This run uses the IHP SG13G2 PDK with a modified .lib file. The gates' delay, capacitance and power values were changed, so the results differ from those of the original IHP SG13G2. The other PDK files (.lef, .gds, wire RC) are unchanged.

`src/rtl/regfile_pkg.sv`:
```
// Shared defaults and snapshot state type for the ADC register file.
package regfile_pkg;
    localparam int DEF_DATA_W       = 8;
    localparam int DEF_ADDR_W       = 6;
    localparam int DEF_NUM_REGS     = 37;
    localparam int DEF_ADC_BASE     = 3;
    localparam int DEF_ADC_NUM      = 3;
    localparam int DEF_LOCK_TIMEOUT = 64;

    typedef enum logic [0:0] {
        IDLE   = 1'b0,
        LOCKED = 1'b1
    } snap_state_t;
endpackage

```
`src/rtl/adc_snapshot_ctrl.sv`:
```
// Snapshot lock FSM: timeout counter, per-channel read tracking and sticky overrun flags.
module adc_snapshot_ctrl
    import regfile_pkg::*;
#(
    parameter int ADC_NUM      = DEF_ADC_NUM,
    parameter int LOCK_TIMEOUT = DEF_LOCK_TIMEOUT
) (
    input  logic               clk,
    input  logic               rst_n,
    input  logic               snap,
    input  logic [ADC_NUM-1:0] rd_hit,
    input  logic [ADC_NUM-1:0] adc_valid,
    output logic               locked,
    output logic [ADC_NUM-1:0] ovr
);
    localparam int CNT_W = $clog2(LOCK_TIMEOUT);

    snap_state_t        state_reg;
    logic [CNT_W-1:0]   cnt_reg;
    logic [ADC_NUM-1:0] rd_done_reg;
    logic [ADC_NUM-1:0] ovr_reg;

    always_ff @(posedge clk or negedge rst_n) begin
        if (!rst_n) begin
            state_reg   <= IDLE;
            cnt_reg     <= '0;
            rd_done_reg <= '0;
            ovr_reg     <= '0;
        end else if (snap) begin
            // Channel 0 is consumed by the snapshot read itself.
            cnt_reg     <= '0;
            ovr_reg     <= '0;
            rd_done_reg <= ADC_NUM'(1);
            state_reg   <= (ADC_NUM > 1) ? LOCKED : IDLE;
        end else if (state_reg == LOCKED) begin
            ovr_reg     <= ovr_reg | (adc_valid & ~rd_done_reg);
            rd_done_reg <= rd_done_reg | rd_hit;
            if (rd_hit[ADC_NUM-1] || cnt_reg == CNT_W'(LOCK_TIMEOUT - 1)) begin
                state_reg <= IDLE;
                cnt_reg   <= '0;
            end else begin
                cnt_reg <= cnt_reg + 1'b1;
            end
        end
    end

    assign locked = (state_reg == LOCKED);
    assign ovr    = ovr_reg;
endmodule

```
`src/rtl/regfile_snapshot.sv`:
```
// Register file with ADC-owned live registers and a coherent multi-channel snapshot on read.
module regfile_snapshot
    import regfile_pkg::*;
#(
    parameter int DATA_W       = DEF_DATA_W,
    parameter int ADDR_W       = DEF_ADDR_W,
    parameter int NUM_REGS     = DEF_NUM_REGS,
    parameter int ADC_BASE     = DEF_ADC_BASE,
    parameter int ADC_NUM      = DEF_ADC_NUM,
    parameter int LOCK_TIMEOUT = DEF_LOCK_TIMEOUT
) (
    input  logic                            clk,
    input  logic                            rst_n,
    input  logic                            Reg_write,
    input  logic                            Reg_read,
    input  logic [ADDR_W-1:0]               Reg_addr,
    input  logic [DATA_W-1:0]               Data_in,
    output logic [DATA_W-1:0]               Data_out,
    output logic                            Data_valid,
    input  logic [ADC_NUM-1:0]              adc_valid,
    input  logic [ADC_NUM-1:0][DATA_W-1:0]  adc_data,
    output logic                            wr_err,
    output logic [ADC_NUM-1:0]              adc_ovr,
    output logic                            snap_locked
);
    localparam int AW1 = ADDR_W + 1;
    localparam logic [ADDR_W:0] ADC_LO  = AW1'(ADC_BASE);
    localparam logic [ADDR_W:0] ADC_HI  = AW1'(ADC_BASE + ADC_NUM);
    localparam logic [ADDR_W:0] REG_END = AW1'(NUM_REGS);

    if (ADC_BASE + ADC_NUM > NUM_REGS) begin : g_err_range
        $error("ADC range exceeds implemented registers");
    end
    if (NUM_REGS > 2 ** ADDR_W) begin : g_err_addr
        $error("NUM_REGS does not fit in ADDR_W");
    end
    if (ADC_NUM < 1) begin : g_err_num
        $error("ADC_NUM must be at least 1");
    end
    if (LOCK_TIMEOUT < 2) begin : g_err_timeout
        $error("LOCK_TIMEOUT must be at least 2");
    end

    logic [ADDR_W:0]    addr_ext;
    logic               in_range;
    logic               in_adc;
    logic               wr_legal;
    logic               rd_en;
    logic               snap;
    logic [ADC_NUM-1:0] rd_hit;
    logic [DATA_W-1:0]  rd_value;
    logic [DATA_W-1:0]  live   [NUM_REGS];
    logic [DATA_W-1:0]  shadow [ADC_NUM];
    logic [DATA_W-1:0]  cap    [ADC_NUM];

    assign addr_ext = {1'b0, Reg_addr};
    assign in_range = addr_ext < REG_END;
    assign in_adc   = (addr_ext >= ADC_LO) && (addr_ext < ADC_HI);
    assign wr_legal = Reg_write && in_range && !in_adc;
    assign rd_en    = Reg_read && !Reg_write;
    assign snap     = rd_hit[0];

    for (genvar gi = 0; gi < NUM_REGS; gi++) begin : g_reg
        logic [DATA_W-1:0] value_reg;
        if (gi >= ADC_BASE && gi < ADC_BASE + ADC_NUM) begin : g_adc
            always_ff @(posedge clk or negedge rst_n) begin
                if (!rst_n)
                    value_reg <= '0;
                else if (adc_valid[gi-ADC_BASE])
                    value_reg <= adc_data[gi-ADC_BASE];
            end
        end else begin : g_sw
            always_ff @(posedge clk or negedge rst_n) begin
                if (!rst_n)
                    value_reg <= '0;
                else if (wr_legal && addr_ext == AW1'(gi))
                    value_reg <= Data_in;
            end
        end
        assign live[gi] = value_reg;
    end

    for (genvar gi = 0; gi < ADC_NUM; gi++) begin : g_ch
        logic [DATA_W-1:0] shadow_reg;
        // Snapshot sees this cycle's sample, matching what the live register is about to hold.
        assign cap[gi]    = adc_valid[gi] ? adc_data[gi] : live[ADC_BASE+gi];
        assign rd_hit[gi] = rd_en && (addr_ext == AW1'(ADC_BASE + gi));
        always_ff @(posedge clk or negedge rst_n) begin
            if (!rst_n)
                shadow_reg <= '0;
            else if (snap)
                shadow_reg <= cap[gi];
        end
        assign shadow[gi] = shadow_reg;
    end

    always_comb begin
        rd_value = '0;
        if (in_range)
            rd_value = live[Reg_addr];
        for (int i = 0; i < ADC_NUM; i++) begin
            if (rd_hit[i]) begin
                if (i == 0)
                    rd_value = cap[i];
                else if (snap_locked)
                    rd_value = shadow[i];
                else
                    rd_value = live[ADC_BASE+i];
            end
        end
    end

    always_ff @(posedge clk or negedge rst_n) begin
        if (!rst_n) begin
            Data_out   <= '0;
            Data_valid <= 1'b0;
            wr_err     <= 1'b0;
        end else begin
            Data_valid <= rd_en;
            wr_err     <= Reg_write && !wr_legal;
            if (rd_en)
                Data_out <= rd_value;
        end
    end

    adc_snapshot_ctrl #(
        .ADC_NUM      (ADC_NUM),
        .LOCK_TIMEOUT (LOCK_TIMEOUT)
    ) u_ctrl (
        .clk       (clk),
        .rst_n     (rst_n),
        .snap      (snap),
        .rd_hit    (rd_hit),
        .adc_valid (adc_valid),
        .locked    (snap_locked),
        .ovr       (adc_ovr)
    );
endmodule

```
`config.mk`:
```
export PLATFORM = ihp-sg13g2
export DESIGN_NAME = regfile_snapshot
export DESIGN_NICKNAME = d
export VERILOG_FILES = /design/src/rtl/regfile_pkg.sv /design/src/rtl/adc_snapshot_ctrl.sv /design/src/rtl/regfile_snapshot.sv
export SDC_FILE = /design/constraint.sdc
export NUM_CORES = 1
export LEC_CHECK = 0
export ABC_AREA = 1
export BUFFER_PORTS_ARGS = -buffer_cell sg13g2_buf_2
export CELL_PAD_IN_SITES_DETAIL_PLACEMENT = 1
export CELL_PAD_IN_SITES_GLOBAL_PLACEMENT = 1
export CORE_ASPECT_RATIO = 0.8
export CORE_MARGIN = 24
export CORE_UTILIZATION = 40
export CTS_CLUSTER_SIZE = 5
export DETAILED_ROUTE_END_ITERATION = 10
export LIB_FILES = /design/modified/sg13g2_stdcell_typ_1p20V_25C.lib
export PLACE_DENSITY = 0.75
export SETUP_SLACK_MARGIN = 0.5
export SKIP_LAST_GASP = 1
export SYNTH_ARGS = -nofsm -noshare
export SYNTH_HDL_FRONTEND = slang
export SYNTH_HIERARCHICAL = 1
export SYNTH_SLANG_ARGS = --single-unit
```
`constraint.sdc`:
```
create_clock -name clk -period 1.3 [get_ports clk]
set_clock_uncertainty 0.1 [all_clocks]
set_input_delay 0.065 -clock clk [delete_from_list [all_inputs] [get_ports clk]]
set_output_delay 0.065 -clock clk [all_outputs]
set_load 0.01 [all_outputs]
```
`ihp-sg13g2_excerpts/config.mk`:
```
# Excerpt of ihp-sg13g2/config.mk
# The design's config.mk overrides what is set with ?=.
export DONT_USE_CELLS += \
sg13g2_lgcp_1 \
sg13g2_sighold \
sg13g2_slgcp_1 \
sg13g2_dfrbp_2
export IO_PLACER_V ?= Metal2
export IO_PLACER_H ?= Metal3
export CORE_MARGIN ?= 17.5
export PLACE_DENSITY ?= 0.65
export MIN_ROUTING_LAYER    ?= Metal2
export MAX_ROUTING_LAYER    ?= Metal5
```
`ihp-sg13g2_excerpts/tech.lef`:
```
# Excerpt of ihp-sg13g2/lef/sg13g2_tech.lef
LAYER Metal1
  TYPE ROUTING ;
  DIRECTION HORIZONTAL ;
  PITCH 0.42 ;
  WIDTH 0.16 ;
END Metal1
LAYER Metal2
  TYPE ROUTING ;
  DIRECTION VERTICAL ;
  PITCH 0.48 ;
  WIDTH 0.20 ;
END Metal2
LAYER Metal3
  TYPE ROUTING ;
  DIRECTION HORIZONTAL ;
  PITCH 0.42 ;
  WIDTH 0.20 ;
END Metal3
LAYER Metal4
  TYPE ROUTING ;
  DIRECTION VERTICAL ;
  PITCH 0.48 ;
  WIDTH 0.20 ;
END Metal4
LAYER Metal5
  TYPE ROUTING ;
  DIRECTION HORIZONTAL ;
  PITCH 0.42 ;
  WIDTH 0.20 ;
END Metal5
# Excerpt of ihp-sg13g2/lef/sg13g2_stdcell.lef
SITE CoreSite
  CLASS CORE ;
  SIZE 0.48 BY 3.78 ;
END CoreSite
```
`ihp-sg13g2_excerpts/setRC.tcl`:
```
# Excerpt of ihp-sg13g2/setRC.tcl
# kohm/um and pF/um, for estimates until the routed wires are extracted.
set_layer_rc -layer Metal2 -resistance 2.53519E-03 -capacitance 1.69121E-04
set_layer_rc -layer Metal3 -resistance 1.54329E-03 -capacitance 1.82832E-04
set_layer_rc -layer Metal4 -resistance 6.31424E-04 -capacitance 1.66454E-04
set_layer_rc -layer Metal5 -resistance 6.84051E-04 -capacitance 8.57431E-05
set_wire_rc -signal -resistance 2.07259E-03 -capacitance 1.73072E-04
set_wire_rc -clock -resistance 2.48603E-03 -capacitance 1.44812E-04
```
`ihp-sg13g2_excerpts/modified/cells.lib`:
```
/* modified .lib: these are not the original PDK's values */
/* An excerpt, not the whole library; the values are the modified ones that the flow read. Cells:
   for some kinds of gate, the type with the most instances after synthesis (run 1). It also covers
   part of the worst setup path after synthesis (run 1). Some of that path's arcs have their delay
   table, with only the index points near the path's slews and loads. The other tables are samples,
   cut to their first index points. Other cells, attributes and tables are omitted. */
/* /design/modified/sg13g2_stdcell_typ_1p20V_25C.lib (modified) */
library (sg13g2_stdcell_typ_1p20V_25C) {
  delay_model : table_lookup;
  capacitive_load_unit (1,pf);
  leakage_power_unit : "1pW";
  time_unit : "1ns";
  voltage_unit : "1V";
  nom_voltage : 1.2;
  power_lut_template (POWER_7x7ds1) {
    variable_1 : input_transition_time;
    variable_2 : total_output_net_capacitance;
  }
  lu_table_template (TIMING_DELAY_7x7ds1) {
    variable_1 : input_net_transition;
    variable_2 : total_output_net_capacitance;
  }
  power_lut_template (passive_POWER_7x1ds1) {
    variable_1 : input_transition_time;
  }
  cell (sg13g2_a21oi_1) {
    area : 9.072;
    cell_leakage_power : 95.0159;
    pin (Y) {
      direction : "output";
      function : "!((A1*A2)+B1)";
      max_capacitance : 0.3;
      timing () {
        related_pin : "A1";
        timing_sense : negative_unate;
        timing_type : combinational;
        cell_rise (TIMING_DELAY_7x7ds1) {
          index_1 ("0.0186, 0.0966, 0.174");
          index_2 ("0.001, 0.0234");
          values ( \
            "0.0304916, 0.116157", \
            "0.0472211, 0.137255", \
            "0.0563788, 0.154994" \
          );
        }
      }
      internal_power () {
        related_pin : "B1";
        rise_power (POWER_7x7ds1) {
          index_1 ("0.0186, 0.0966, 0.174");
          index_2 ("0.001, 0.0234, 0.039");
          values ( \
            "0.00286621, 0.00343808, 0.00338533", \
            "0.00279024, 0.00312001, 0.0031814", \
            "0.00298706, 0.00302218, 0.00309823" \
          );
        }
      }
    }
    pin (A1) {
      direction : "input";
      capacitance : 0.00235086;
    }
    pin (A2) {
      direction : "input";
      capacitance : 0.0023786;
    }
    pin (B1) {
      direction : "input";
      capacitance : 0.00224507;
    }
  }
  cell (sg13g2_buf_2) {
    area : 9.072;
    cell_leakage_power : 177.914;
    pin (X) {
      direction : "output";
      function : "A";
      max_capacitance : 0.6;
      timing () {
        related_pin : "A";
        timing_sense : positive_unate;
        timing_type : combinational;
        cell_rise (TIMING_DELAY_7x7ds1) {
          index_1 ("0.0186, 0.0966, 0.174");
          index_2 ("0.001, 0.0468, 0.078, 0.1296");
          values ( \
            "0.0398085, 0.0896034, 0.120677, 0.171762", \
            "0.066391, 0.116953, 0.147992, 0.199042", \
            "0.0835904, 0.135205, 0.166291, 0.217404" \
          );
        }
      }
    }
    pin (A) {
      direction : "input";
      capacitance : 0.00191206;
    }
  }
  cell (sg13g2_buf_8) {
    area : 23.5872;
    pin (X) {
      direction : "output";
      function : "A";
      max_capacitance : 2.4;
      timing () {
        related_pin : "A";
        timing_sense : positive_unate;
        timing_type : combinational;
        cell_rise (TIMING_DELAY_7x7ds1) {
          index_1 ("0.0186, 0.0966");
          index_2 ("0.001, 0.1872");
          values ( \
            "0.039668, 0.0913848", \
            "0.0665117, 0.119063" \
          );
        }
      }
    }
    pin (A) {
      direction : "input";
      capacitance : 0.00625302;
    }
  }
  cell (sg13g2_dfrbpq_1) {
    area : 48.9888;
    cell_leakage_power : 714.722;
    pin (Q) {
      direction : "output";
      function : "IQ";
      max_capacitance : 0.3;
      timing () {
        related_pin : "CLK";
        timing_sense : non_unate;
        timing_type : rising_edge;
        cell_rise (TIMING_DELAY_7x7ds1) {
          index_1 ("0.0186, 0.0966");
          index_2 ("0.001, 0.0234, 0.039");
          values ( \
            "0.168817, 0.23928, 0.286062", \
            "0.209394, 0.280478, 0.327385" \
          );
        }
      }
    }
    pin (CLK) {
      direction : "input";
      capacitance : 0.00249271;
      internal_power () {
        rise_power (passive_POWER_7x1ds1) {
          index_1 ("0.0186, 0.0966");
          values ( \
            "0.0134771, 0.0130058" \
          );
        }
      }
    }
    pin (D) {
      direction : "input";
      capacitance : 0.00127766;
    }
    pin (RESET_B) {
      direction : "input";
      capacitance : 0.00457799;
    }
    ff (IQ,IQN) {
      clear : "RESET_B'";
      clocked_on : "CLK";
      next_state : "D";
    }
  }
  cell (sg13g2_inv_1) {
    area : 5.4432;
    cell_leakage_power : 76.2339;
    pin (Y) {
      direction : "output";
      function : "!(A)";
      max_capacitance : 0.3;
      timing () {
        related_pin : "A";
        timing_sense : negative_unate;
        timing_type : combinational;
        cell_fall (TIMING_DELAY_7x7ds1) {
          index_1 ("0.0186, 0.0966, 0.174");
          index_2 ("0.001, 0.0234, 0.039");
          values ( \
            "0.0218722, 0.079363, 0.117269", \
            "0.0436526, 0.129635, 0.17103", \
            "0.0554475, 0.167085, 0.215789" \
          );
        }
      }
    }
    pin (A) {
      direction : "input";
      capacitance : 0.00255203;
    }
  }
  cell (sg13g2_mux2_1) {
    area : 18.144;
    cell_leakage_power : 322.704;
    pin (X) {
      direction : "output";
      function : "(!S*A0)+(S*A1)";
      max_capacitance : 0.3;
      timing () {
        related_pin : "A0";
        timing_sense : positive_unate;
        timing_type : combinational;
        cell_rise (TIMING_DELAY_7x7ds1) {
          index_1 ("0.0186, 0.0966, 0.174");
          index_2 ("0.001, 0.0234, 0.039");
          values ( \
            "0.0513233, 0.0972002, 0.126037", \
            "0.0743939, 0.120487, 0.149386", \
            "0.0900933, 0.136767, 0.165759" \
          );
        }
      }
    }
    pin (A0) {
      direction : "input";
      capacitance : 0.002002;
    }
    pin (A1) {
      direction : "input";
      capacitance : 0.00207692;
    }
    pin (S) {
      direction : "input";
      capacitance : 0.00363622;
    }
  }
  cell (sg13g2_nand2_1) {
    area : 7.2576;
    cell_leakage_power : 97.4947;
    pin (Y) {
      direction : "output";
      function : "!(A*B)";
      max_capacitance : 0.3;
    }
    pin (A) {
      direction : "input";
      capacitance : 0.00251076;
    }
    pin (B) {
      direction : "input";
      capacitance : 0.00259096;
    }
  }
  cell (sg13g2_nand2_2) {
    area : 10.8864;
    pin (Y) {
      direction : "output";
      function : "!(A*B)";
      max_capacitance : 0.6;
      timing () {
        related_pin : "A";
        timing_sense : negative_unate;
        timing_type : combinational;
        cell_fall (TIMING_DELAY_7x7ds1) {
          index_1 ("0.0186, 0.0966, 0.174");
          index_2 ("0.001, 0.0468");
          values ( \
            "0.0235951, 0.109214", \
            "0.0413646, 0.144402", \
            "0.0513905, 0.174967" \
          );
        }
      }
    }
    pin (A) {
      direction : "input";
      capacitance : 0.00486471;
    }
    pin (B) {
      direction : "input";
      capacitance : 0.00497042;
    }
  }
  cell (sg13g2_nor2_1) {
    area : 7.2576;
    cell_leakage_power : 92.0451;
    pin (Y) {
      direction : "output";
      function : "!(A+B)";
      max_capacitance : 0.3;
      internal_power () {
        related_pin : "B";
        rise_power (POWER_7x7ds1) {
          index_1 ("0.0186, 0.0966, 0.174");
          index_2 ("0.001, 0.0234");
          values ( \
            "0.00315613, 0.00374646", \
            "0.00303827, 0.00338857", \
            "0.00325599, 0.00335732" \
          );
        }
      }
    }
    pin (A) {
      direction : "input";
      capacitance : 0.00215888;
    }
    pin (B) {
      direction : "input";
      capacitance : 0.00207253;
    }
  }
  cell (sg13g2_nor2_2) {
    area : 10.8864;
    pin (Y) {
      direction : "output";
      function : "!(A+B)";
      max_capacitance : 0.3;
      timing () {
        related_pin : "A";
        timing_sense : negative_unate;
        timing_type : combinational;
        cell_rise (TIMING_DELAY_7x7ds1) {
          index_1 ("0.0186, 0.0966");
          index_2 ("0.001, 0.0234");
          values ( \
            "0.0260004, 0.070094", \
            "0.0414005, 0.0903527" \
          );
        }
      }
      timing () {
        related_pin : "B";
        timing_sense : negative_unate;
        timing_type : combinational;
        cell_rise (TIMING_DELAY_7x7ds1) {
          index_1 ("0.0186, 0.0966");
          index_2 ("0.001, 0.0234");
          values ( \
            "0.0205002, 0.0655494", \
            "0.034046, 0.0879397" \
          );
        }
      }
    }
    pin (A) {
      direction : "input";
      capacitance : 0.00412036;
    }
    pin (B) {
      direction : "input";
      capacitance : 0.00397907;
    }
  }
  cell (sg13g2_nor2b_2) {
    area : 12.7008;
    pin (Y) {
      direction : "output";
      function : "!(A+!B_N)";
      max_capacitance : 0.6;
      timing () {
        related_pin : "A";
        timing_sense : negative_unate;
        timing_type : combinational;
        cell_rise (TIMING_DELAY_7x7ds1) {
          index_1 ("0.0186, 0.0966");
          index_2 ("0.001, 0.0468");
          values ( \
            "0.0202765, 0.110166", \
            "0.0338615, 0.13348" \
          );
        }
      }
    }
    pin (A) {
      direction : "input";
      capacitance : 0.00402687;
    }
    pin (B_N) {
      direction : "input";
      capacitance : 0.00190313;
    }
  }
  cell (sg13g2_o21ai_1) {
    area : 9.072;
    cell_leakage_power : 96.2464;
    pin (Y) {
      direction : "output";
      function : "!((A1+A2)*B1)";
      max_capacitance : 0.3;
      timing () {
        related_pin : "A1";
        timing_sense : negative_unate;
        timing_type : combinational;
        cell_rise (TIMING_DELAY_7x7ds1) {
          index_1 ("0.0186, 0.0966, 0.174");
          index_2 ("0.001, 0.0234");
          values ( \
            "0.0675099, 0.225863", \
            "0.0963018, 0.258592", \
            "0.115023, 0.286603" \
          );
        }
      }
    }
    pin (A1) {
      direction : "input";
      capacitance : 0.00360756;
    }
    pin (A2) {
      direction : "input";
      capacitance : 0.00357444;
    }
    pin (B1) {
      direction : "input";
      capacitance : 0.0034343;
    }
  }
}
```
(results with the modified .lib)
# The excerpt's cells in the synthesized netlist (run 1)
[synth_cells_by_type]
columns = ["lib_cell", "count", "total_area_um2"]
rows = [
  ["nor2_1", 371, 2692.6],
  ["a21oi_1", 340, 3084.5],
  ["dfrbpq_1", 335, 16411.2],
  ["inv_1", 70, 381.0],
  ["nand2_1", 53, 384.7],
  ["buf_2", 48, 435.5],
  ["nor2_2", 40, 435.5],
  ["buf_8", 26, 613.3],
  ["o21ai_1", 18, 163.3],
  ["mux2_1", 15, 272.2],
  ["nand2_2", 8, 87.1],
  ["nor2b_2", 1, 12.7],
  ["other types (17)", 407, 4921.6],
  ["all cells", 1732, 29895.0],
]

# Slew, load and delay along the worst setup path after synthesis (run 1)
# No wires, ideal clock.
[synth_launch]
path_type = "input to register"
port_arrival_ns = 0.0650
[synth_path_arcs]
columns = ["lib_cell", "arc", "edge_in_out", "input_transition_ns", "load_pF", "cell_delay_ns", "out_arrival_ns"]
rows = [
  ["buf_8", "A to X", "fall to fall", 0.0000, 0.0201, 0.0432, 0.1082],
  ["nor2_2", "B to Y", "fall to rise", 0.0160, 0.0064, 0.0308, 0.1390],
  ["buf_8", "A to X", "rise to rise", 0.0288, 0.0384, 0.0536, 0.1925],
  ["inv_8", "A to Y", "rise to fall", 0.0233, 0.0143, 0.0231, 0.2156],
  ["nor2_2", "B to Y", "fall to rise", 0.0141, 0.0071, 0.0319, 0.2475],
  ["inv_1", "A to Y", "rise to fall", 0.0332, 0.0105, 0.0525, 0.3000],
  ["nor2_2", "A to Y", "fall to rise", 0.0445, 0.0094, 0.0482, 0.3482],
  ["buf_2", "A to X", "rise to rise", 0.0397, 0.0223, 0.0702, 0.4185],
  ["buf_2", "A to X", "rise to rise", 0.0404, 0.0480, 0.0985, 0.5169],
  ["buf_16", "A to X", "rise to rise", 0.0757, 0.0217, 0.0623, 0.5792],
  ["nor2_2", "A to Y", "rise to fall", 0.0157, 0.0186, 0.0288, 0.6080],
  ["nor3_2", "B to Y", "fall to rise", 0.0252, 0.0092, 0.0682, 0.6762],
  ["nand2_2", "A to Y", "rise to fall", 0.0636, 0.0039, 0.0399, 0.7162],
  ["nor2b_2", "A to Y", "fall to rise", 0.0280, 0.0062, 0.0322, 0.7484],
  ["nor2_2", "B to Y", "rise to fall", 0.0298, 0.0039, 0.0174, 0.7658],
  ["nor2_2", "B to Y", "fall to rise", 0.0139, 0.0013, 0.0202, 0.7861],
]
[synth_capture]
arrival_time_ns = 0.7861
required_time_ns = 1.0767
slack_ns = 0.2906

(results with the modified .lib)
==> results of run 1 <==
[per-stage QoR]
stage	cells	instance area [um2]
after floorplan	1732	31730
after global placement	1944	31260
after detailed placement	1944	31260
after CTS	2136	38690
after global routing	2207	41390
final	2207	41390
[where the power goes]
group,switching [mW],internal (mW)
Clock,3.80,18.8
Combinational,1.70,2.07
Sequential,0.640,19.5
[cell usage after synthesis, drive strengths merged]
| library cell | n | area share, % |
|---|---|---|
| nand3b | 1 | 0.042 |
| buf | 156 | 7.7 |
| nor2 | 411 | 10 |
| nor2b | 82 | 2.5 |
| mux2 | 15 | 0.91 |
| nor3 | 19 | 0.65 |
| dfrbpq | 335 | 55 |
| nand2b | 2 | 0.061 |
| nand3 | 4 | 0.12 |
| a22oi | 120 | 4.4 |
| a21o | 3 | 0.13 |
| inv | 79 | 1.6 |
| nor4 | 4 | 0.18 |
| nand2 | 61 | 1.6 |
| a21oi | 422 | 14 |
| o21ai | 18 | 0.55 |
[worst paths after layout]
check	end	slack [ns]	cells after the start
setup / recovery	Data_out[3]$_DFFE_PN0P_	0.24	13
hold / removal	g_reg[8].value_reg[1]$_DFFE_PN0P_	0.05	3
setup reg to reg	Data_out[3]$_DFFE_PN0P_	0.24	13
hold reg to reg	g_reg[27].value_reg[7]$_DFFE_PN0P_	0.17	2
max in group asynchronous	g_reg[32].value_reg[1]$_DFFE_PN0P_	0.60	4
min in group asynchronous	g_reg[2].value_reg[0]$_DFFE_PN0P_	0.08	2
[final cells by class]
cell class              instances  share of cell area [%]
repair buffers                531                   16.98
clock buffers                 100                   10.68
inverters                      79                   1.350
multi-input cells            1162                   31.20
flip-flops and latches        335                   39.78
[what timing repair did]
action                     in CTS  in global routing
setup endpoints to repair     303                294
setup buffers                  63                 71
resized for setup             386                372
hold endpoints to repair       40                  0
pin swaps                      75                 71
hold buffers                   29                  0
cloned                          0                  0
[cell families (layout without fill, tap and decap cells)]
group                  Yosys count  count (layout)  share of synthesized area, %
AO/OA/AOI/OAI                  563             563                         19.33
buffers and inverters          235             710                         9.268
flip-flops                     335             335                         54.90
multiplexers                    15              15                        0.9104
AND/OR/NAND/NOR                584             584                         15.60
[critical path: cells and delay by family (launching register included)]
kind            cells  cell delay (ns)
compound gates      3             0.13
buf+inv             1             0.04
simple gates        9             0.42
flops               1             0.22
[per-layer routing]
layer   GRT usage (%)  wire length, um
Metal2          24.25            49780
Metal3          16.10            39020
Metal4         0.4892             6039
Metal5              0              125
==> key figures, run 1 <==
Status
  – Status: finished with violations
  – Failing checks: fanout limit

Layout
  – Register area: 16470 um2
  – Fillcell total: 4479
  – Commonest non-fill, non-tap cell in the layout: dfrbpq_1
  – Net count, final: 2238
  – Max FFs per register: 296
  – Multi-input logic area: 12910 um2
  – Antenna diode count: 0
  – Synth-to-layout area growth: 38.43%
  – Share of cells above drive strength 1: 47.08%
  – Most frequent cells in the layout: dfrbpq_1, a21oi_2, nor2_2
  – Final Util: 56.04%

Synth
  – Synth Instances: 1732
  – Net Count, Synth: 1777
  – Avg Synthesized Cell Area: 17.26 um2
  – Sequential area share after synthesis: 54.90%
  – Synthesized area: 29900 um2
  – Synth Warn #: 4
  – Flops & latches, synth: 335
  – Synth unique cells: 29

Pwr
  – Leakage: 1855 nW
  – Maximum VDD drop: 27.93 mV
  – Tot Pwr: 46.46 mW
  – PD cells: 1122 nW/um2

STA
  – Relative slew slack: 82.71%
  – Worst Max-Slew Pin Slew: 0.4334 ns
  – Setup ws final: 0.2437 ns
  – Unrepaired setup endpoints after global routing: true
  – Finish-stage setup viols: 0
  – Final Cycle Share: 81.25%
  – Sum Neg Setup Slack: 0 ns
  – Fin. Hold Viols: 0
  – Hold slack: 0.04994 ns
  – F_max: 0.9467 GHz
  – Slew Viols, Final: 0
  – Pins over their fanout limit: 1
  – Tmin final: 1.056 ns

Global route
  – Grt ovf: 0
  – First-pass GRT wire length: 119.6 mm
  – Initial antenna violation count: 0
  – Overall Global Routing Usage: 9.984%
  – Vias in the first global route: 15.24k
  – Largest net degree at the start of global routing: 17

Clock tree
  – CTS HTree Levels: 4
  – Skew-Pair Late Insertion Delay: 0.21 ns
  – CTS buffer count: 84
  – CTS tree: built
  – Clock root cell: buf_16
  – TritonCTS Sinks: 335
  – Worst-case clock buffer depth: 3
  – Reg clk slew, reported paths: 0.01 ns

Floorplanning
  – # rows: 64
  – I/O pins: 59
  – Core Box Area: 73850 um2
  – Die H: 292.5 um
  – DIE WIDTH: 353.7 um
  – Starting density of the core: 40.48%
  – Tap cells: 0
  – Die Footprint: 103500 um2

Placed design
  – RD Place Congestion: 0.4651
  – I/O Buffers: 58
  – Dpl hpwl: 54.22 mm
  – Pre-CTS WS: -0.001867 ns

Setup path
  – CP Data Arrival Time: 1.02 ns
  – CP endpoint kind: register
  – Crit-path cells: nor2b_2, nor2_1, a21oi_2, nor2_2, a21oi_2, nor2b_2, a21oi_2, nor2b_1, nor2b_1, nor2b_1, nor2b_1, nor2b_1, inv_1
  – CP Launch Point: g_reg[10].value_reg[3]$_DFFE_PN0P_
  – Master of the slowest instance on the critical path: dfrbpq_1
  – Critical path's largest stage delay: 0.22 ns
  – Crit path max fanout: 2
  – Cell with the most instances on the worst path: nor2b_1
  – Startpoint Class: register
  – Critical path required time: 1.27 ns
  – FF-to-FF Start: g_reg[10].value_reg[3]$_DFFE_PN0P_
  – WS Path Type: reg2reg

Route
  – Routed wire length: 94.97 mm
  – Number of vias in the routed layout: 15.79k
  – DR vias/cell: 7.155
  – Initial DRC count: 1260
  – DRT Pass-1 Iters: 5
  – Drt drc: 0
  – Antenna-violating nets left: 0
  – DR WL/cell: 43.03 um

Min path
  – Min-delay src: Data_in[1]
  – Hold crit path type: in2reg

Run
  – Maxcap violations: 0
No activity file was read; power rests on OpenSTA's default activity.
==> run 2: changes to the inputs <==
==> constraint.sdc (replaced) <==
create_clock -name clk -period 1 [get_ports clk]
set_clock_uncertainty 0.1 [all_clocks]
set_input_delay 0.05 -clock clk [delete_from_list [all_inputs] [get_ports clk]]
set_output_delay 0.05 -clock clk [all_outputs]
set_load 0.01 [all_outputs]
(results with the modified .lib)
==> key figures, run 2 (synthesized netlist as in run 1, its figures left out) <==
Status
  – Status: finished with violations (unchanged)
  – Failing checks: hold timing, fanout limit, setup timing (was fanout limit)

Setup path
  – Top delay family on crit path: buffers and inverters (was simple AND/OR/NAND/NOR gates)
  – Crit path max fanout: 7 (was 2)
  – CP Data Arrival Time: 1.06 ns (was 1.02 ns)
  – Startpoint Class: input pin (was register)
  – Critical path depth: 18 (was 13)
  – Critical path required time: 0.97 ns (was 1.27 ns)
  – FF-to-FF path depth: 14 (was 13)
  – Worst Path Buf+Inv: 8 (was 1)
  – Critical path's largest stage delay: 0.09 ns (was 0.22 ns)
  – Crit-path cells: buf_16, nor2_2, buf_8, buf_8, buf_1, buf_1, buf_2, buf_1, a22oi_1, a21oi_1, nor2_1, a21oi_1, nor4_2, nor2_1, nor2b_2, nor2b_1, nor2b_1, inv_1 (was nor2b_2, nor2_1, a21oi_2, nor2_2, a21oi_2, nor2b_2, a21oi_2, nor2b_1, nor2b_1, nor2b_1, nor2b_1, nor2b_1, inv_1)
  – Master of the slowest instance on the critical path: buf_2 (was dfrbpq_1)
  – WS Path Type: in2reg (was reg2reg)
  – Cell with the most instances on the worst path: buf_1 (was nor2b_1)
  – CP endpoint kind: register (unchanged)

Route
  – DRT Pass-1 Iters: 5 (unchanged)
  – DR vias/cell: 7.163 (was 7.155)
  – Initial DRC count: 1588 (was 1260)
  – DR WL/cell: 44.70 um (was 43.03 um)
  – Drt drc: 0 (unchanged)
  – Routed wire length: 104.4 mm (was 94.97 mm)
  – Number of vias in the routed layout: 16.73k (was 15.79k)
  – Antenna-violating nets left: 0 (unchanged)

Layout
  – Antenna diode count: 0 (unchanged)
  – Share of cells above drive strength 1: 52.83% (was 47.08%)
  – Net count, final: 2367 (was 2238)
  – Fillcell total: 4410 (was 4479)
  – Commonest non-fill, non-tap cell in the layout: nor2_2 (was dfrbpq_1)
  – Synth-to-layout area growth: 44.58% (was 38.43%)
  – Max FFs per register: 296 (unchanged)
  – Final Non-Filler Cells: 2336 (was 2207)
  – Most frequent cells in the layout: nor2_2, a21oi_2, buf_1 (was dfrbpq_1, a21oi_2, nor2_2)
  – Multi-input logic area: 13290 um2 (was 12910 um2)
  – Register area: 16490 um2 (was 16470 um2)

STA
  – Worst Max-Slew Pin Slew: 0.3429 ns (was 0.4334 ns)
  – Unrepaired setup endpoints after global routing: true (unchanged)
  – Tmin final: 1.098 ns
  – Relative slew slack: 86.32% (was 82.71%)
  – Final Cycle Share: 109.8%
  – Hold slack: -0.06093 ns (was 0.04994 ns)
  – Pins over their fanout limit: 1 (unchanged)
  – Slew Viols, Final: 0 (unchanged)
  – Finish-stage setup viols: 79 (was 0)
  – Fin. Hold Viols: 9 (was 0)
  – Setup ws final: -0.09793 ns (was 0.2437 ns)
  – F_max: 0.9108 GHz

Clock tree
  – Reg clk slew, reported paths: 0.02 ns (was 0.01 ns)
  – CTS HTree Levels: 4 (unchanged)
  – TritonCTS Sinks: 335 (unchanged)
  – Clock root cell: buf_16 (unchanged)
  – CTS buffer count: 84 (unchanged)
  – Skew-Pair Late Insertion Delay: 0.20 ns (was 0.21 ns)
  – Worst-case clock buffer depth: 3 (unchanged)
  – CTS tree: built (unchanged)

Global route
  – Overall Global Routing Usage: 10.79% (was 9.984%)
  – Top Usage Layer GRT: Metal2 (unchanged)
  – Largest net degree at the start of global routing: 17 (unchanged)
  – Grt ovf: 0 (unchanged)
  – GRT Metal3 Usage: 16.54% (was 16.10%)
  – Vias in the first global route: 15.98k (was 15.24k)
  – Routing usage on Metal4: 0.4975% (was 0.4892%)
  – First-pass GRT wire length: 129.4 mm (was 119.6 mm)
  – Initial antenna violation count: 0 (unchanged)
  – Metal2 Usage GRT: 27.34% (was 24.25%)

Placed design
  – Dpl hpwl: 57.52 mm (was 54.22 mm)
  – I/O Buffers: 58 (unchanged)
  – RD Place Congestion: 0.4732 (was 0.4651)
  – Pre-CTS WS: -0.2360 ns (was -0.001867 ns)
  – Post-Place Cells: 2083 (was 1944)

Floorplanning
  – I/O pins: 59 (unchanged)
  – # rows: 64 (unchanged)
  – Tap cells: 0 (unchanged)
  – Die Footprint: 103500 um2 (unchanged)
  – DIE WIDTH: 353.7 um (unchanged)
  – Core Box Area: 73850 um2 (unchanged)
  – Die H: 292.5 um (unchanged)
  – Starting density of the core: 40.48% (unchanged)

Min path
  – Hold path cells: 3 (unchanged)
  – Hold crit path type: in2reg (unchanged)

Pwr
  – PD cells: 1411 nW/um2 (was 1122 nW/um2)
  – Maximum VDD drop: 29.37 mV (was 27.93 mV)
  – Leakage: 1795 nW (was 1855 nW)

Run
  – Maxcap violations: 0 (unchanged)
-- run 2: changes by cell type in the layout (fill, tap and decap cells not counted), moves of 6 or more --
cell           change
nor2_1            -65
buf_1             +57
buf_16             +6
dfrbpq_2          +13
buf_8             +22
a21oi_2           +23
buf_2             +69
dlygate4sd3_1     -20
a21oi_1           -23
nor2_2            +65
dfrbpq_1          -13
-- run 2: power by group --
part / total [mW] / switching (mW) / internal, mW
registers: 26.3 / 0.923 / 25.3
logic: 5.24 / 2.38 / 2.86
clock network: 29.5 / 5.07 / 24.4
-- run 2: worst min-delay path, cell delays in order --
cell and delay, ns:
buf_2 0.04, nand2_1 0.03, o21ai_1 0.06
-- run 2: per-stage QoR --
step	TNS (ns)	utilization (%)	total power [mW]	cell area, um2
floorplan	0	-	28.35	32030
global placement	-22.83	44.16	29.51	32610
detailed placement	-37.31	44.16	29.74	32610
CTS	0	54.72	59.34	40410
global route	-1.595	58.53	61.75	43230
finish	-1.532	58.53	60.99	43230
-- run 2: area by class of cell --
| cell class | instances | area share [%] |
|---|---|---|
| Multi-Input combinational cell | 1162 | 30.75 |
| Sequential cell | 335 | 38.14 |
| Clock buffer | 100 | 10.23 |
| Timing Repair Buffer | 660 | 19.57 |
| Inverter | 79 | 1.305 |
-- run 2: path summary, 6_finish.rpt --
kind	endpoint	start	slack (ns)
worst min-delay path	g_reg[5].value_reg[7]$_DFF_PN0_	adc_data[23]	-0.06
worst max-delay path	Data_out[6]$_DFFE_PN0P_	Reg_addr[0]	-0.1
worst max register to register	Data_out[3]$_DFFE_PN0P_	g_reg[8].value_reg[3]$_DFFE_PN0P_	-0.05
worst min register to register	g_reg[29].value_reg[0]$_DFFE_PN0P_	g_reg[29].value_reg[0]$_DFFE_PN0P_	0.17
max in group asynchronous	g_reg[18].value_reg[6]$_DFFE_PN0P_	rst_n	0.31
min in group asynchronous	g_reg[35].value_reg[3]$_DFFE_PN0P_	rst_n	0.05
-- run 2: routing by layer --
layer	part of all wire, %	routed length (um)
Metal2	53	55190
Metal3	40	41700
Metal4	7.1	7443
Metal5	0.087	91
-- run 2: timing repair --
item / in CTS / in global routing
setup buffers: 59 / 86
hold endpoints to repair: 51 / 35
hold buffers: 7 / 1
pin swaps: 77 / 96
gates resized for setup: 485 / 335
setup endpoints to repair: 557 / 584
==> run 3: changes to the inputs <==
--- a/config.mk
+++ b/config.mk
@@ -11,11 +11,11 @@
 export CELL_PAD_IN_SITES_GLOBAL_PLACEMENT = 1
 export CORE_ASPECT_RATIO = 0.8
 export CORE_MARGIN = 24
-export CORE_UTILIZATION = 40
+export CORE_UTILIZATION = 50
 export CTS_CLUSTER_SIZE = 5
 export DETAILED_ROUTE_END_ITERATION = 10
 export LIB_FILES = /design/modified/sg13g2_stdcell_typ_1p20V_25C.lib
-export PLACE_DENSITY = 0.75
+export PLACE_DENSITY = 0.9
 export SETUP_SLACK_MARGIN = 0.5
 export SKIP_LAST_GASP = 1
 export SYNTH_ARGS = -nofsm -noshare
(results with the modified .lib)
==> key figures, run 3 (synthesized netlist as in run 1, its figures left out) <==
Placed design
  – RD Place Congestion: 0.4901 (was 0.4732)
  – I/O Buffers: 58 (unchanged)
  – Dpl hpwl: 59.73 mm (was 57.52 mm)
  – Pre-CTS WS: -0.2348 ns (was -0.2360 ns)

Clock tree
  – Clock root cell: buf_8 (was buf_16)
  – Reg clk slew, reported paths: 0.02 ns (about the same)
  – CTS buffer count: 84 (unchanged)
  – CTS HTree Levels: 4 (unchanged)
  – TritonCTS Sinks: 335 (unchanged)
  – Worst-case clock buffer depth: 3 (unchanged)
  – Skew-Pair Late Insertion Delay: 0.28 ns (was 0.20 ns)
  – CTS tree: built (unchanged)

Floorplanning
  – Die H: 266.7 um (was 292.5 um)
  – DIE WIDTH: 321.4 um (was 353.7 um)
  – Die Footprint: 85720 um2 (was 103500 um2)
  – Starting density of the core: 50.81% (was 40.48%)
  – Tap cells: 0 (unchanged)
  – Core Box Area: 58850 um2 (was 73850 um2)
  – I/O pins: 59 (unchanged)
  – # rows: 57 (was 64)

Global route
  – Largest net degree at the start of global routing: 17 (unchanged)
  – Initial antenna violation count: 0 (unchanged)
  – Overall Global Routing Usage: 18.24% (was 10.79%)
  – Grt ovf: 0 (unchanged)
  – First-pass GRT wire length: 170.9 mm (was 129.4 mm)
  – Vias in the first global route: 17.73k (was 15.98k)

STA
  – Tmin final: 1.138 ns (was 1.098 ns)
  – Pins over their fanout limit: 1 (unchanged)
  – Slew Viols, Final: 0 (unchanged)
  – Worst Max-Slew Pin Slew: 0.4573 ns (was 0.3429 ns)
  – Unrepaired setup endpoints after global routing: true (unchanged)
  – Final Cycle Share: 113.8% (was 109.8%)
  – Hold slack: -0.1256 ns (was -0.06093 ns)
  – F_max: 0.8787 GHz (was 0.9108 GHz)
  – Sum Neg Setup Slack: -10.36 ns (was -1.532 ns)
  – Fin. Hold Viols: 21 (was 9)
  – Relative slew slack: 81.76% (was 86.32%)
  – Setup ws final: -0.1381 ns (was -0.09793 ns)
  – Finish-stage setup viols: 241 (was 79)

Min path
  – Hold path cells: 3 (unchanged)
  – Hold Path End: g_reg[3].value_reg[0]$_DFF_PN0_ (was g_reg[5].value_reg[7]$_DFF_PN0_)
  – Min-delay src: adc_data[0] (was adc_data[23])
  – Hold crit path type: in2reg (unchanged)

Pwr
  – Part of the power in registers: 42.5% (was 43.1%)
  – Sw power: 9.797 mW (was 8.368 mW)
  – Switching share of total power: 15.70% (was 13.72%)
  – Leakage: 1114 nW (was 1795 nW)
  – PD cells: 1454 nW/um2 (was 1411 nW/um2)
  – Internal power: 52.59 mW (was 52.62 mW)
  – Combinational share of power: 9.5% (was 8.6%)
  – Clock share of power: 48.0% (was 48.3%)
  – Maximum VDD drop: 39.00 mV (was 29.37 mV)

Route
  – Number of vias in the routed layout: 19.77k (was 16.73k)
  – DRT Pass-1 Iters: 5 (unchanged)
  – DR WL/cell: 59.22 um (was 44.70 um)
  – Initial DRC count: 2651 (was 1588)
  – Antenna-violating nets left: 0 (unchanged)
  – Routed wire length: 138.0 mm (was 104.4 mm)
  – Drt drc: 0 (unchanged)
  – DR vias/cell: 8.479 (was 7.163)

Run
  – Maxcap violations: 0 (unchanged)

Status
  – Status: finished with violations (unchanged)
  – Failing checks: hold timing, fanout limit, setup timing (unchanged)

Layout
  – Most frequent cells in the layout: a21oi_2, nor2_2, buf_1 (was nor2_2, a21oi_2, buf_1)
  – Antenna diode count: 0 (unchanged)
  – Net count, final: 2362 (was 2367)
  – Commonest non-fill, non-tap cell in the layout: a21oi_2 (was nor2_2)
  – Synth-to-layout area growth: 43.55% (was 44.58%)
  – Share of cells above drive strength 1: 51.01% (was 52.83%)
  – Max FFs per register: 296 (unchanged)

Setup path
  – CP Data Arrival Time: 1.18 ns (was 1.06 ns)
  – Crit path max fanout: 2 (was 7)
  – FF-to-FF path depth: 10 (was 14)
  – Reg2reg end: Data_out[4]$_DFFE_PN0P_ (was Data_out[3]$_DFFE_PN0P_)
  – FF-to-FF Start: g_reg[22].value_reg[4]$_DFFE_PN0P_ (was g_reg[8].value_reg[3]$_DFFE_PN0P_)
  – CP endpoint kind: register (unchanged)
  – WS Path Type: reg2reg (was in2reg)
  – Critical path required time: 1.04 ns (was 0.97 ns)
  – Startpoint Class: register (was input pin)
  – R2r setup slk: -0.14 ns (was -0.05 ns)
==> run 3: layer usage <==
metal,global-route usage [%],routed length [um],vias up,part of all wire (%)
Metal5,0,775,-,0.56
Metal3,23.88,48470,2578,35
Metal1,-,-,7294,-
Metal4,5.799,28200,86,20
Metal2,46.04,60580,9807,44
==> run 3: worst max-delay path, cell delays in order, from the launching register on <==
cell and delay (ns):
dfrbpq_1 0.23, a22oi_1 0.12, a21oi_1 0.09, nor2_1 0.08
a21oi_1 0.10, nor4_2 0.12, nor2_2 0.04, nor2b_1 0.04
nor2b_1 0.02, nor2b_1 0.03, inv_1 0.04
==> run 3: metrics by stage <==
step                instances  util, %  hold slack (ns)  area (um2)  power [mW]
detailed placement       2069    55.25           0.1067       32510       29.76
CTS                      2267    69.22          -0.1431       40730       60.08
floorplan                1732        -          0.03643       32030       28.35
global route             2331    72.94          -0.2020       42920       62.96
finish                   2331    72.94          -0.1256       42920       62.39
global placement         2069    55.25           0.1015       32510       29.44
==> run 3: layout make-up <==
cell class / count / area, um2
clock buffer: 100 / 4400
fill: 3217 / 15930
inverter: 79 / 571.5
multi-input combinational: 1162 / 13050
sequential: 335 / 16510
timing repair buffer: 655 / 8384
==> run 3: worst max-delay path by stage <==
stage                                  startpoint                                  to  depth (start not counted)
2_1_floorplan                         Reg_addr[3]  g_reg[19].value_reg[5]$_DFFE_PN0P_                         16
3_3_place_gp                          Reg_addr[0]             Data_out[6]$_DFFE_PN0P_                         15
3_5_place_dp                          Reg_addr[0]             Data_out[2]$_DFFE_PN0P_                         16
4_1_cts        g_reg[25].value_reg[2]$_DFFE_PN0P_             Data_out[2]$_DFFE_PN0P_                         10
5_1_grt        g_reg[15].value_reg[6]$_DFFE_PN0P_             Data_out[6]$_DFFE_PN0P_                         10
6_report       g_reg[22].value_reg[4]$_DFFE_PN0P_             Data_out[4]$_DFFE_PN0P_                         10
==> run 3: power groups by stage <==
stage | Combinational, mW | Clock [mW] | Sequential [mW]
2_1_floorplan | 2.61 | 0 | 25.7
3_3_place_gp | 3.50 | 0 | 25.9
3_5_place_dp | 3.74 | 0 | 26.0
4_1_cts | 4.87 | 29.0 | 26.2
5_1_grt | 6.10 | 30.3 | 26.6
6_report | 5.92 | 30.0 | 26.5
==> run 3: repair_timing <==
action                                  CTS  global route
setup buffers                            82            61
resized for setup                       497           276
endpoints found under the setup margin  489           553
pin swaps                                73            76
hold endpoints to repair                 50            34
hold buffers                             16             3
